--- src/rtl/tlm_pkg.sv ---
// Shared definitions for the traffic light monitor: lamp encodings, phase codes,
// error strobe bit positions and the monitor FSM state type.
package tlm_pkg;

    localparam logic [2:0] LAMP_RED = 3'b100;
    localparam logic [2:0] LAMP_YEL = 3'b010;
    localparam logic [2:0] LAMP_GRN = 3'b001;

    typedef enum logic [1:0] {
        PH_NS_G = 2'd0,
        PH_NS_Y = 2'd1,
        PH_EW_G = 2'd2,
        PH_EW_Y = 2'd3
    } phase_e;

    localparam int ERR_TIMING   = 0;
    localparam int ERR_SEQ      = 1;
    localparam int ERR_ILLEGAL  = 2;
    localparam int ERR_CONFLICT = 3;

    typedef enum logic {
        SYNC  = 1'b0,
        TRACK = 1'b1
    } tlm_state_e;

endpackage

--- src/rtl/tlm_phase_decode.sv ---
// Combinational decode of a registered {NS, EW} lamp sample into a phase code,
// a legal flag and the conflicting-greens condition.
module tlm_phase_decode
    import tlm_pkg::*;
(
    input  logic [5:0] lights_i,
    output logic [1:0] code_o,
    output logic       legal_o,
    output logic       conflict_o
);

    logic [2:0] ns;
    logic [2:0] ew;

    assign ns = lights_i[5:3];
    assign ew = lights_i[2:0];

    // Only the four controller states are legal; everything else, all-red included, is not.
    always_comb begin
        code_o  = PH_NS_G;
        legal_o = 1'b0;
        if (ns == LAMP_GRN && ew == LAMP_RED) begin
            code_o  = PH_NS_G;
            legal_o = 1'b1;
        end else if (ns == LAMP_YEL && ew == LAMP_RED) begin
            code_o  = PH_NS_Y;
            legal_o = 1'b1;
        end else if (ns == LAMP_RED && ew == LAMP_GRN) begin
            code_o  = PH_EW_G;
            legal_o = 1'b1;
        end else if (ns == LAMP_RED && ew == LAMP_YEL) begin
            code_o  = PH_EW_Y;
            legal_o = 1'b1;
        end
    end

    assign conflict_o = ~ns[2] & ~ew[2];

endmodule

--- src/rtl/traffic_light_monitor.sv ---
// Passive checker beside the intersection controller: flags conflicts, illegal
// encodings, out-of-order phases and (with TLM_TIMING_CHECK_EN) wrong dwell times.
module traffic_light_monitor
    import tlm_pkg::*;
#(
    parameter int PHASE_CYCLES = 11,
    parameter int CNT_W        = 8
) (
    input  logic             clk,
    input  logic             reset_n,
    input  logic [2:0]       light_north_south,
    input  logic [2:0]       light_east_west,
    input  logic             clr_err,
    output logic [1:0]       phase,
    output logic             phase_valid,
    output logic [3:0]       err_pulse,
    output logic [3:0]       err_status,
    output logic [CNT_W-1:0] round_count
);

`ifdef TLM_TIMING_CHECK_EN
    localparam logic [CNT_W-1:0] DWELL_ONE   = CNT_W'(1);
    localparam logic [CNT_W-1:0] DWELL_NOM   = CNT_W'(PHASE_CYCLES);
    localparam logic [CNT_W-1:0] DWELL_LIMIT = CNT_W'(PHASE_CYCLES + 1);
    localparam logic [CNT_W-1:0] DWELL_MAX   = '1;

    logic [CNT_W-1:0] dwell_q, dwell_d, dwell_inc;
`endif

    logic [2:0]       ns_q, ew_q;
    tlm_state_e       state_q, state_d;
    logic [1:0]       last_q, last_d;
    logic [1:0]       next_phase;
    logic             first_partial_q, first_partial_d;
    logic [3:0]       pulse_q, pulse_d;
    logic [3:0]       status_q, status_d;
    logic [CNT_W-1:0] round_q, round_d;

    logic [1:0]       code;
    logic             legal;
    logic             conflict;

    tlm_phase_decode u_decode (
        .lights_i   ({ns_q, ew_q}),
        .code_o     (code),
        .legal_o    (legal),
        .conflict_o (conflict)
    );

    assign next_phase = last_q + 2'd1;
`ifdef TLM_TIMING_CHECK_EN
    assign dwell_inc  = (dwell_q == DWELL_MAX) ? dwell_q : dwell_q + DWELL_ONE;
`endif

    // Next-state logic; TRACK checks run in priority order illegal, hold, advance, skip.
    always_comb begin
        state_d         = state_q;
        last_d          = last_q;
        first_partial_d = first_partial_q;
        pulse_d         = '0;
        round_d         = round_q;
`ifdef TLM_TIMING_CHECK_EN
        dwell_d         = dwell_q;
`endif
        case (state_q)
            SYNC: begin
                if (legal) begin
                    state_d         = TRACK;
                    last_d          = code;
                    first_partial_d = 1'b1;
`ifdef TLM_TIMING_CHECK_EN
                    dwell_d         = DWELL_ONE;
`endif
                end
            end
            TRACK: begin
                if (!legal) begin
                    pulse_d[ERR_ILLEGAL]  = 1'b1;
                    pulse_d[ERR_CONFLICT] = conflict;
                    state_d               = SYNC;
                end else if (code == last_q) begin
`ifdef TLM_TIMING_CHECK_EN
                    dwell_d = dwell_inc;
                    if (dwell_inc == DWELL_LIMIT) begin
                        pulse_d[ERR_TIMING] = 1'b1;
                        state_d             = SYNC;
                    end
`endif
                end else if (code == next_phase) begin
`ifdef TLM_TIMING_CHECK_EN
                    // The phase entered from SYNC was seen only partially, so its length is not judged.
                    if (dwell_q != DWELL_NOM && !first_partial_q) begin
                        pulse_d[ERR_TIMING] = 1'b1;
                    end
                    dwell_d = DWELL_ONE;
`endif
                    last_d          = code;
                    first_partial_d = 1'b0;
                    if (last_q == PH_EW_Y) begin
                        round_d = round_q + CNT_W'(1);
                    end
                end else begin
                    pulse_d[ERR_SEQ] = 1'b1;
                    state_d          = SYNC;
                end
            end
            default: state_d = SYNC;
        endcase
        status_d = (status_q & ~{4{clr_err}}) | pulse_d;
    end

    always_ff @(posedge clk or negedge reset_n) begin
        if (!reset_n) begin
            ns_q            <= LAMP_RED;
            ew_q            <= LAMP_RED;
            state_q         <= SYNC;
            last_q          <= PH_NS_G;
            first_partial_q <= 1'b1;
            pulse_q         <= '0;
            status_q        <= '0;
            round_q         <= '0;
`ifdef TLM_TIMING_CHECK_EN
            dwell_q         <= '0;
`endif
        end else begin
            ns_q            <= light_north_south;
            ew_q            <= light_east_west;
            state_q         <= state_d;
            last_q          <= last_d;
            first_partial_q <= first_partial_d;
            pulse_q         <= pulse_d;
            status_q        <= status_d;
            round_q         <= round_d;
`ifdef TLM_TIMING_CHECK_EN
            dwell_q         <= dwell_d;
`endif
        end
    end

    assign phase       = last_q;
    assign phase_valid = (state_q == TRACK);
    assign err_pulse   = pulse_q;
    assign err_status  = status_q;
    assign round_count = round_q;

endmodule

--- config.mk ---
export PLATFORM = ihp-sg13g2
export DESIGN_NAME = traffic_light_monitor
export DESIGN_NICKNAME = d
export VERILOG_FILES = /design/src/rtl/tlm_pkg.sv /design/src/rtl/tlm_phase_decode.sv /design/src/rtl/traffic_light_monitor.sv
export SDC_FILE = /design/constraint.sdc
export NUM_CORES = 1
export LEC_CHECK = 0
export BUFFER_PORTS_ARGS = -buffer_cell sg13g2_buf_2
export CAP_MARGIN = 20
export CORE_AREA = 24 24 87 90
export CTS_BUF_LIST = sg13g2_buf_16
export CTS_CLUSTER_SIZE = 7
export DETAILED_ROUTE_END_ITERATION = 10
export DIE_AREA = 0 0 111 114
export PLACE_DENSITY = 0.73
export SETUP_SLACK_MARGIN = 0.2
export SYNTH_ARGS = -nofsm -noshare
export SYNTH_HDL_FRONTEND = slang
export SYNTH_SLANG_ARGS = --single-unit
--- constraint.sdc ---
create_clock -name clk -period 2.01 [get_ports clk]
set_clock_uncertainty 0.2 [all_clocks]
set_input_delay 0.201 -clock clk [delete_from_list [all_inputs] [get_ports clk]]
set_output_delay 0.201 -clock clk [all_outputs]
set_load 0.03 [all_outputs]
==> impl_metrics.ini, run 1 <==
[outcome]
status = finished clean

[clock_tree]
clock_path_buffers = 2
cts_tree = built
clkTransAtPathRegs_ns = 0.02
cts_buffers = 5
postCtsSetupRepairBufs = 0
htreeDepth = 2
cts_root_buffer = buf_16
clkSinkCount = 24
clock_latency_ns = 0.13

[detailed_routing]
wl_per_cell_um = 23.6
vias = 683
dr.pass1.iters = 4
vias_per_cell = 5.46
wl_metal4_um = 7
totalWireLength_mm = 2.95
detail-route-antenna-nets = 0
drcViolationCount = 0
drt_iter0_markers = 36
wl_metal3_mm = 1.34
wl_metal2_mm = 1.61

[placement]
portBuffers = 26
hpwl_mm = 2.35
gp_congestion = 0.520

[sta]
tns_ns = 0
rsz0062_at_grt = false
worst_pin_slew_ns = 0.215
finalMaxSlewViolations = 0
hold_viol = 0
min_period_ns = 1.41
max_freq_ghz = 0.709
relSlewSlack_pct = 91.4
period_share_pct = 70.1
drv_fanout = 0
report.final.setup_viol = 0

[setup_path]
worst-endpoint-required_ns = 1.82
crit_buf_inv = 0
crit_chain = nor2b_2 -> a22oi_1 -> nor3_2 -> and4_1 -> nand4_1 -> xnor2_1
crit_type = reg -> reg
ff2ff_path_depth = 6
cp_max_fo = 7
max_stage_delay_ns = 0.27
timing.rr.start = ns_q[2]$_DFF_PN1_
slowest_stage = and4_1
cp.arrival_ns = 1.22
path_depth = 6
end_kind = flip-flop
crit_start = ns_q[2]$_DFF_PN1_
start_kind = flip-flop
crit_family = simple AND/OR/NAND/NOR gates

[finish]
final_common_cell = buf_2
drive_gt1_share_pct = 27.2
fin_util_pct = 62.9
final_cell_mix = 26 x buf_2, 24 x dfrbpq_1, 6 x nor2b_1, 6 x xnor2_1, 6 x dlygate4sd3_1
finalNetCount = 136
area_growth_pct = 30.5
multi_input_area_um2 = 599
seq_area_um2 = 1180
diodes = 0
nFillCells = 191

[power]
comb_power_share_pct = 4.9
seq_power_share_pct = 54.6
power_density_nw_per_um2 = 512
ir_drop_mv = 2.68
switching_share_pct = 14.3
p_leak_nw = 106
p_switching_w = 0.000175
internal_power_w = 0.00105
clkPwrFrac_pct = 40.5

[hold_path]
holdPathStages = 2
min_from = clr_err
hp-class = in -> reg

[die]
row_count = 16
coreArea_um2 = 3800
die_x_um = 111
initial_utilization_pct = 48.2
die_y_um = 114
ioPinCount = 28
dieArea_um2 = 12700
tap_cells = 0

[global_route]
grtUsagemetal4_pct = 0
globalRoutemetal3Util_pct = 5.74
grt_busiest_layer = Metal2
grt_pass1_wl_mm = 4.80
grt_max_degree = 9
overflow = 0
grt.total_usage_pct = 3.62
use_metal2_pct = 9.18
antenna_found_initial = 0
grt_pass1_vias = 734

[synthesis]
ys_seq_area_share_pct = 64.1
synth.distinct_cells = 24
yosys_warnings = 1
syn_nets = 95
synth_area_per_cell_um2 = 21.3
synth_area_um2 = 1830
synth_cells = 86
synth-seq-cells = 24

[job]
drv_cap = 0
-- registers in the layout, summed over array words and instances, names as in the netlist --
name	cells
ew_q	3
round_count	8
err_status	4
phase_valid	1
ns_q	3
phase	2
err_pulse	3
-- per-layer routing --
metal   share of wire (%)  up-vias
Metal5                  0        -
Metal2                 54      295
Metal3                 45        2
Metal4               0.24        0
Metal1                  -      386
-- final timing paths --
| kind | slack [ns] | end |
|---|---|---|
| worst min-delay path | 0.008 | err_status[0]$_DFF_PN0_ |
| max in group asynchronous | 1.05 | err_pulse[3]$_DFF_PN0_ |
| worst max-delay path | 0.60 | round_count[7]$_DFFE_PN0P_ |
| min in group asynchronous | 0.04 | ns_q[2]$_DFF_PN1_ |
| worst max register to register | 0.60 | round_count[7]$_DFFE_PN0P_ |
| worst min register to register | 0.07 | err_status[0]$_DFF_PN0_ |
-- cells by family (layout without fill, tap and decap cells) --
family / after synthesis / count (layout) / share of synthesized area [%]
multiplexers: 1 / 1 / 0.989
AND/OR/NAND/NOR: 34 / 34 / 18.3
AO/OA/AOI/OAI: 9 / 9 / 4.64
other: 1 / 1 / 0.396
flip-flops: 24 / 24 / 64.1
buffers and inverters: 6 / 45 / 2.87
XOR/XNOR: 11 / 11 / 8.70
-- timing repair --
action	in CTS	in global routing
endpoints found under the hold margin	6	0
resized for setup	0	0
hold buffers	6	0
-- per-stage QoR --
step           total power [W]  area, um2  hold WS [ns]  instances  setup slack, ns
2_1_floorplan         0.000703       1830        0.0332         86            0.703
3_3_place_gp          0.000726       2070        0.0679        114            0.666
3_5_place_dp          0.000727       2070        0.0707        114            0.612
4_1_cts                0.00124       2390       0.00135        125            0.609
5_1_grt                0.00126       2390        0.0201        125            0.524
6_report               0.00123       2390       0.00767        125            0.600
-- cells in the mapped netlist --
library cell,count,area share (%)
a21oi_1,5,2.5
a22oi_1,2,1.2
and2_1,2,0.99
and3_1,2,1.4
and4_1,2,1.6
buf_1,1,0.40
buf_8,1,1.3
dfrbpq_1,24,64
inv_1,4,1.2
mux2_1,1,0.99
nand2_1,3,1.2
nand2b_1,5,2.5
nand3_1,4,2.0
nand4_1,2,1.2
nor2_1,2,0.79
nor2b_1,6,3.0
nor2b_2,2,1.4
nor3_1,1,0.49
nor3_2,1,0.89
o21ai_1,2,0.99
or2_1,2,0.99
tielo,1,0.40
xnor2_1,6,4.7
xor2_1,5,4.0
-- final cells by class --
class | count | area share, %
sequential | 24 | 49.1
clock buffer | 5 | 9.48
inverter | 4 | 0.910
tie | 1 | 0.303
multi-input combinational | 55 | 25.0
timing repair buffer | 36 | 15.2
-- power by group through the flow --
| stage | Combinational (W) | Sequential, W | Clock (W) |
|---|---|---|---|
| final | 0.0000600 | 0.000669 | 0.000497 |
| after global placement | 0.0000526 | 0.000673 | 0 |
| after floorplan | 0.0000220 | 0.000681 | 0 |
| after global routing | 0.0000662 | 0.000671 | 0.000523 |
| after detailed placement | 0.0000538 | 0.000674 | 0 |
| after CTS | 0.0000608 | 0.000669 | 0.000505 |
No activity file was read; power rests on OpenSTA's default activity.
==> run 2, diff against run 1 <==
- clock period: 2.01 -> 1.34 ns (I/O delays scaled with it)
==> impl_metrics.ini, run 2 (synthesis gave the netlist of run 1 again) <==
[setup_path]
start_kind = flip-flop
rrSetupSlack_ns = 0.01
max_stage_delay_ns = 0.23
end_kind = flip-flop
crit_chain = nor2b_2 -> a22oi_1 -> nor3_2 -> and4_2 -> buf_2 -> nand2_1 -> xnor2_1
regToRegEndpoint = round_count[2]$_DFFE_PN0P_
crit_buf_inv = 1
cp_max_fo = 6
worst-endpoint-required_ns = 1.15
slowest_stage = and4_2
cp.arrival_ns = 1.14
timing.rr.start = ew_q[2]$_DFF_PN1_
crit_type = reg -> reg
ff2ff_path_depth = 7
crit_family = simple AND/OR/NAND/NOR gates

[global_route]
grt.total_usage_pct = 3.70
overflow = 0
grt_pass1_wl_mm = 4.90
antenna_found_initial = 0
grt_max_degree = 9
grt_pass1_vias = 735

[sta]
finalMaxSlewViolations = 0
drv_fanout = 0
relSlewSlack_pct = 91.5
hold_slack_ns = 0.0450
max_freq_ghz = 0.753
period_share_pct = 99.2
fin_ws_ns = 0.0112
worst_pin_slew_ns = 0.213
report.final.setup_viol = 0
rsz0062_at_grt = true
hold_viol = 0
min_period_ns = 1.33

[die]
coreArea_um2 = 3800
row_count = 16
dieArea_um2 = 12700
die_x_um = 111
die_y_um = 114
ioPinCount = 28
initial_utilization_pct = 48.2
tap_cells = 0

[finish]
largest_reg_flops = 8
drive_gt1_share_pct = 37.1
finalNetCount = 151
final_cell_mix = 29 x buf_2, 17 x dfrbpq_1, 15 x buf_1
multi_input_area_um2 = 639
area_growth_pct = 40.9
fin_util_pct = 68.0
final_common_cell = buf_2
nFillCells = 179
seq_area_um2 = 1190
diodes = 0

[hold_path]
hp-class = in -> async

[detailed_routing]
drcViolationCount = 0
vias_per_cell = 5.20
totalWireLength_mm = 3.22
vias = 744
wl_per_cell_um = 22.5
drt_iter0_markers = 99
detail-route-antenna-nets = 0
dr.pass1.iters = 4

[power]
power_density_nw_per_um2 = 725
ir_drop_mv = 6.87
p_leak_nw = 97.1

[placement]
hpwl_mm = 2.41
gp_congestion = 0.505
portBuffers = 26
pre_cts_ws_ns = -0.00278

[clock_tree]
clock_latency_ns = 0.13
clkSinkCount = 24
htreeDepth = 2
cts_buffers = 5
clkTransAtPathRegs_ns = 0.02
cts_tree = built
cts_root_buffer = buf_16
clock_path_buffers = 2

[job]
drv_cap = 0

[outcome]
status = finished clean
==> run 2: cell types whose count changed in the layout (fill, tap and decap cells not counted), sizes merged <==
cell	delta
dlygate4sd3	+1
inv	+3
buf	+14
==> run 2: report_power, final <==
part	switching (W)	internal [W]
clock	0.000206	0.000549
combinational	0.0000567	0.0000518
sequential	0.0000133	0.000996
total	0.000276	0.00160
==> run 2: metrics by stage <==
| step | power [W] | TNS [ns] | std cells | instance area [um2] |
|---|---|---|---|---|
| after floorplan | 0.00106 | 0 | 86 | 1850 |
| after global placement | 0.00110 | 0 | 119 | 2120 |
| after detailed placement | 0.00110 | -0.00278 | 119 | 2120 |
| after CTS | 0.00188 | 0 | 138 | 2520 |
| after global routing | 0.00192 | -0.335 | 143 | 2590 |
| final | 0.00187 | 0 | 143 | 2590 |
==> run 2: cell type report <==
class / count / area share [%]
tie cells: 1 / 0.281
repair buffers: 51 / 18.8
multi-input cells: 55 / 24.7
clock buffers: 5 / 8.77
clock inverters: 3 / 0.632
inverters: 4 / 0.842
flip-flops and latches: 24 / 46.0
==> run 2: how the worst max path moves through the flow <==
| stage | start | endpoint | slack (ns) | depth (start not counted) |
|---|---|---|---|---|
| 4_1_cts | ew_q[2]$_DFF_PN1_ | round_count[2]$_DFFE_PN0P_ | 0.001 | 7 |
| 5_1_grt | ew_q[2]$_DFF_PN1_ | round_count[2]$_DFFE_PN0P_ | -0.07 | 7 |
| 6_report | ew_q[2]$_DFF_PN1_ | round_count[2]$_DFFE_PN0P_ | 0.01 | 7 |
| 3_3_place_gp | ew_q[2]$_DFF_PN1_ | round_count[2]$_DFFE_PN0P_ | 0.04 | 7 |
| 3_5_place_dp | ew_q[2]$_DFF_PN1_ | round_count[2]$_DFFE_PN0P_ | -0.003 | 7 |
| 2_1_floorplan | ew_q[2]$_DFF_PN1_ | round_count[6]$_DFFE_PN0P_ | 0.07 | 7 |
==> run 2: repair_timing <==
action                                  CTS  global route
gates resized for setup                   5             9
setup buffers                             4             5
hold buffers                              7             0
pin swaps                                 6             4
endpoints found under the hold margin     7             0
endpoints found under the setup margin   14            15
==> run 2: metal layers <==
layer / wire length [um] / GRT usage (%) / vias up / share of wire [%]
Metal4: 31 / 0 / 0 / 0.96
Metal1: - / - / 420 / -
Metal2: 1850 / 10.1 / 316 / 57
Metal3: 1340 / 5.37 / 8 / 42
Metal5: 0 / 0 / - / 0
==> run 2: worst reg2reg max path, stage by stage (launching register included) <==
cell and delay (ns):
dfrbpq_2 0.19, nor2b_2 0.13, a22oi_1 0.09, nor3_2 0.11, and4_2 0.23, buf_2 0.10
nand2_1 0.06, xnor2_1 0.10
==> run 3, diff against run 2 <==
- ABC_CLOCK_PERIOD_IN_PS: unset -> 1340
- CELL_PAD_IN_SITES_DETAIL_PLACEMENT: unset -> 1
- CELL_PAD_IN_SITES_GLOBAL_PLACEMENT: unset -> 1
- CORE_AREA: 24 24 87 90 -> unset
- CORE_MARGIN: unset -> 24
- CORE_UTILIZATION: unset -> 42
- DIE_AREA: 0 0 111 114 -> unset
- PLACE_DENSITY: 0.73 -> unset
- PLACE_DENSITY_LB_ADDON: unset -> 0.1
==> impl_metrics.ini, run 3 (synthesis gave the netlist of run 1 again) <==
[global_route]
grt_pass1_vias = 843
grt_pass1_wl_mm = 5.36
grt_max_degree = 9
antenna_found_initial = 0
grt.total_usage_pct = 3.86
overflow = 0

[finish]
final_cell_mix = 30 x buf_2, 24 x buf_1, 16 x dfrbpq_1
diodes = 0
drive_gt1_share_pct = 37.7
final_common_cell = buf_2
largest_reg_flops = 8
finalNetCount = 162
area_growth_pct = 46.8

[setup_path]
cp.arrival_ns = 1.23
timing.rr.start = ew_q[0]$_DFF_PN0_
slowest_stage = and4_2
path_depth = 7
end_kind = flip-flop
start_kind = flip-flop
crit_family = simple AND/OR/NAND/NOR gates
max_stage_delay_ns = 0.23
crit_chain = nor2b_2 -> a22oi_1 -> nor3_2 -> and4_2 -> buf_1 -> nand3_1 -> xnor2_1
cp_max_fo = 7
crit_start = ew_q[0]$_DFF_PN0_
ff2ff_path_depth = 7
crit_type = reg -> reg
worst-endpoint-required_ns = 1.15
crit_buf_inv = 1

[sta]
rsz0062_at_grt = true
max_freq_ghz = 0.704
min_period_ns = 1.42
report.final.setup_viol = 5
hold_viol = 0
tns_ns = -0.217
worst_pin_slew_ns = 0.211
relSlewSlack_pct = 91.6
period_share_pct = 106
fin_ws_ns = -0.0810
finalMaxSlewViolations = 0
drv_fanout = 0

[detailed_routing]
detail-route-antenna-nets = 0
wl_metal4_um = 6
top_layer_used = Metal4
wl_per_cell_um = 24.9
dr.pass1.iters = 4
vias_per_cell = 5.22
vias = 804
wl_metal2_mm = 2.31
totalWireLength_mm = 3.83
drcViolationCount = 0
drt_iter0_markers = 66
wl_metal3_mm = 1.52

[placement]
hpwl_mm = 2.59
portBuffers = 26
gp_congestion = 0.486

[die]
row_count = 16
die_x_um = 114
initial_utilization_pct = 46.1
ioPinCount = 28
dieArea_um2 = 13000
tap_cells = 0
die_y_um = 114
coreArea_um2 = 3980

[power]
ir_drop_mv = 4.39
p_leak_nw = 87.7
finalPower_w = 0.00189
power_density_nw_per_um2 = 701

[outcome]
status = complete, but fails checks
violations = setup timing

[clock_tree]
cts_tree = built
clkSinkCount = 24
clock_latency_ns = 0.13
htreeDepth = 2
clkTransAtPathRegs_ns = 0.02
cts_root_buffer = buf_16
cts_buffers = 5
clock_path_buffers = 2

[job]
drv_cap = 0

[hold_path]
hp-class = in -> async
run 3: changes by cell type in the layout (fill, tap and decap cells not counted):
cell      before  now
dfrbpq_2       7    8
buf_8          0    1
nor2_1         1    2
dfrbpq_1      17   16
nor2_2         1    0
nor2b_1        5    2
nor2b_2        3    6
buf_2         29   30
buf_1         15   24
run 3: cell type report:
type                       instances  area (um2)
fill                             232        1280
clock inverter                     3        16.3
sequential                        24        1190
inverter                           4        21.8
tie                                1        7.26
multi-input combinational         55         646
clock buffer                       5         227
timing repair buffer              62         584
run 3: worst reg2reg max path, delay by kind of cell, from the launching register on:
kind / cells / stage delay (ns)
AO/OA/AOI/OAI: 1 / 0.11
flip-flops: 1 / 0.20
AND/OR/NAND/NOR: 4 / 0.58
XOR/XNOR: 1 / 0.12
buffers and inverters: 1 / 0.10
run 3: final timing paths:
check	end	slack, ns
worst max-delay path	round_count[3]$_DFFE_PN0P_	-0.08
worst min-delay path	ew_q[2]$_DFF_PN1_	0.04
worst max register to register	round_count[3]$_DFFE_PN0P_	-0.08
worst min register to register	err_status[0]$_DFF_PN0_	0.08
max in group asynchronous	err_status[2]$_DFF_PN0_	0.62
min in group clk	err_status[0]$_DFF_PN0_	0.08
run 3: timing repair:
action / in CTS / in global routing
endpoints found under the hold margin: 7 / 0
gates cloned: 0 / 0
pin swaps: 11 / 11
resized for setup: 11 / 7
setup endpoints to repair: 14 / 15
setup buffers: 9 / 9
hold buffers: 7 / 0
run 3: layer usage:
metal | vias to the layer above | track usage, %
Metal5 | - | 0
Metal4 | 0 | 0
Metal3 | 4 | 5.90
Metal1 | 441 | -
Metal2 | 359 | 10.0
run 3: stage by stage:
step | hold WS, ns | area [um2] | instances | worst slack, ns | utilization [%]
after detailed placement | 0.0254 | 2130 | 121 | -0.0743 | 53.6
final | 0.0375 | 2690 | 154 | -0.0810 | 67.7
after global placement | 0.0248 | 2130 | 121 | 0.0103 | 53.6
after CTS | 0.0300 | 2600 | 145 | 0.0129 | 65.5
after global routing | 0.0432 | 2690 | 154 | -0.150 | 67.7
after floorplan | -0.0339 | 1850 | 86 | 0.0682 | -
run 3: report_power, final:
part | internal [W] | total (W) | switching (W)
Clock | 0.000549 | 0.000755 | 0.000206
Combinational | 0.0000610 | 0.000126 | 0.0000649
Sequential | 0.000997 | 0.00101 | 0.0000106
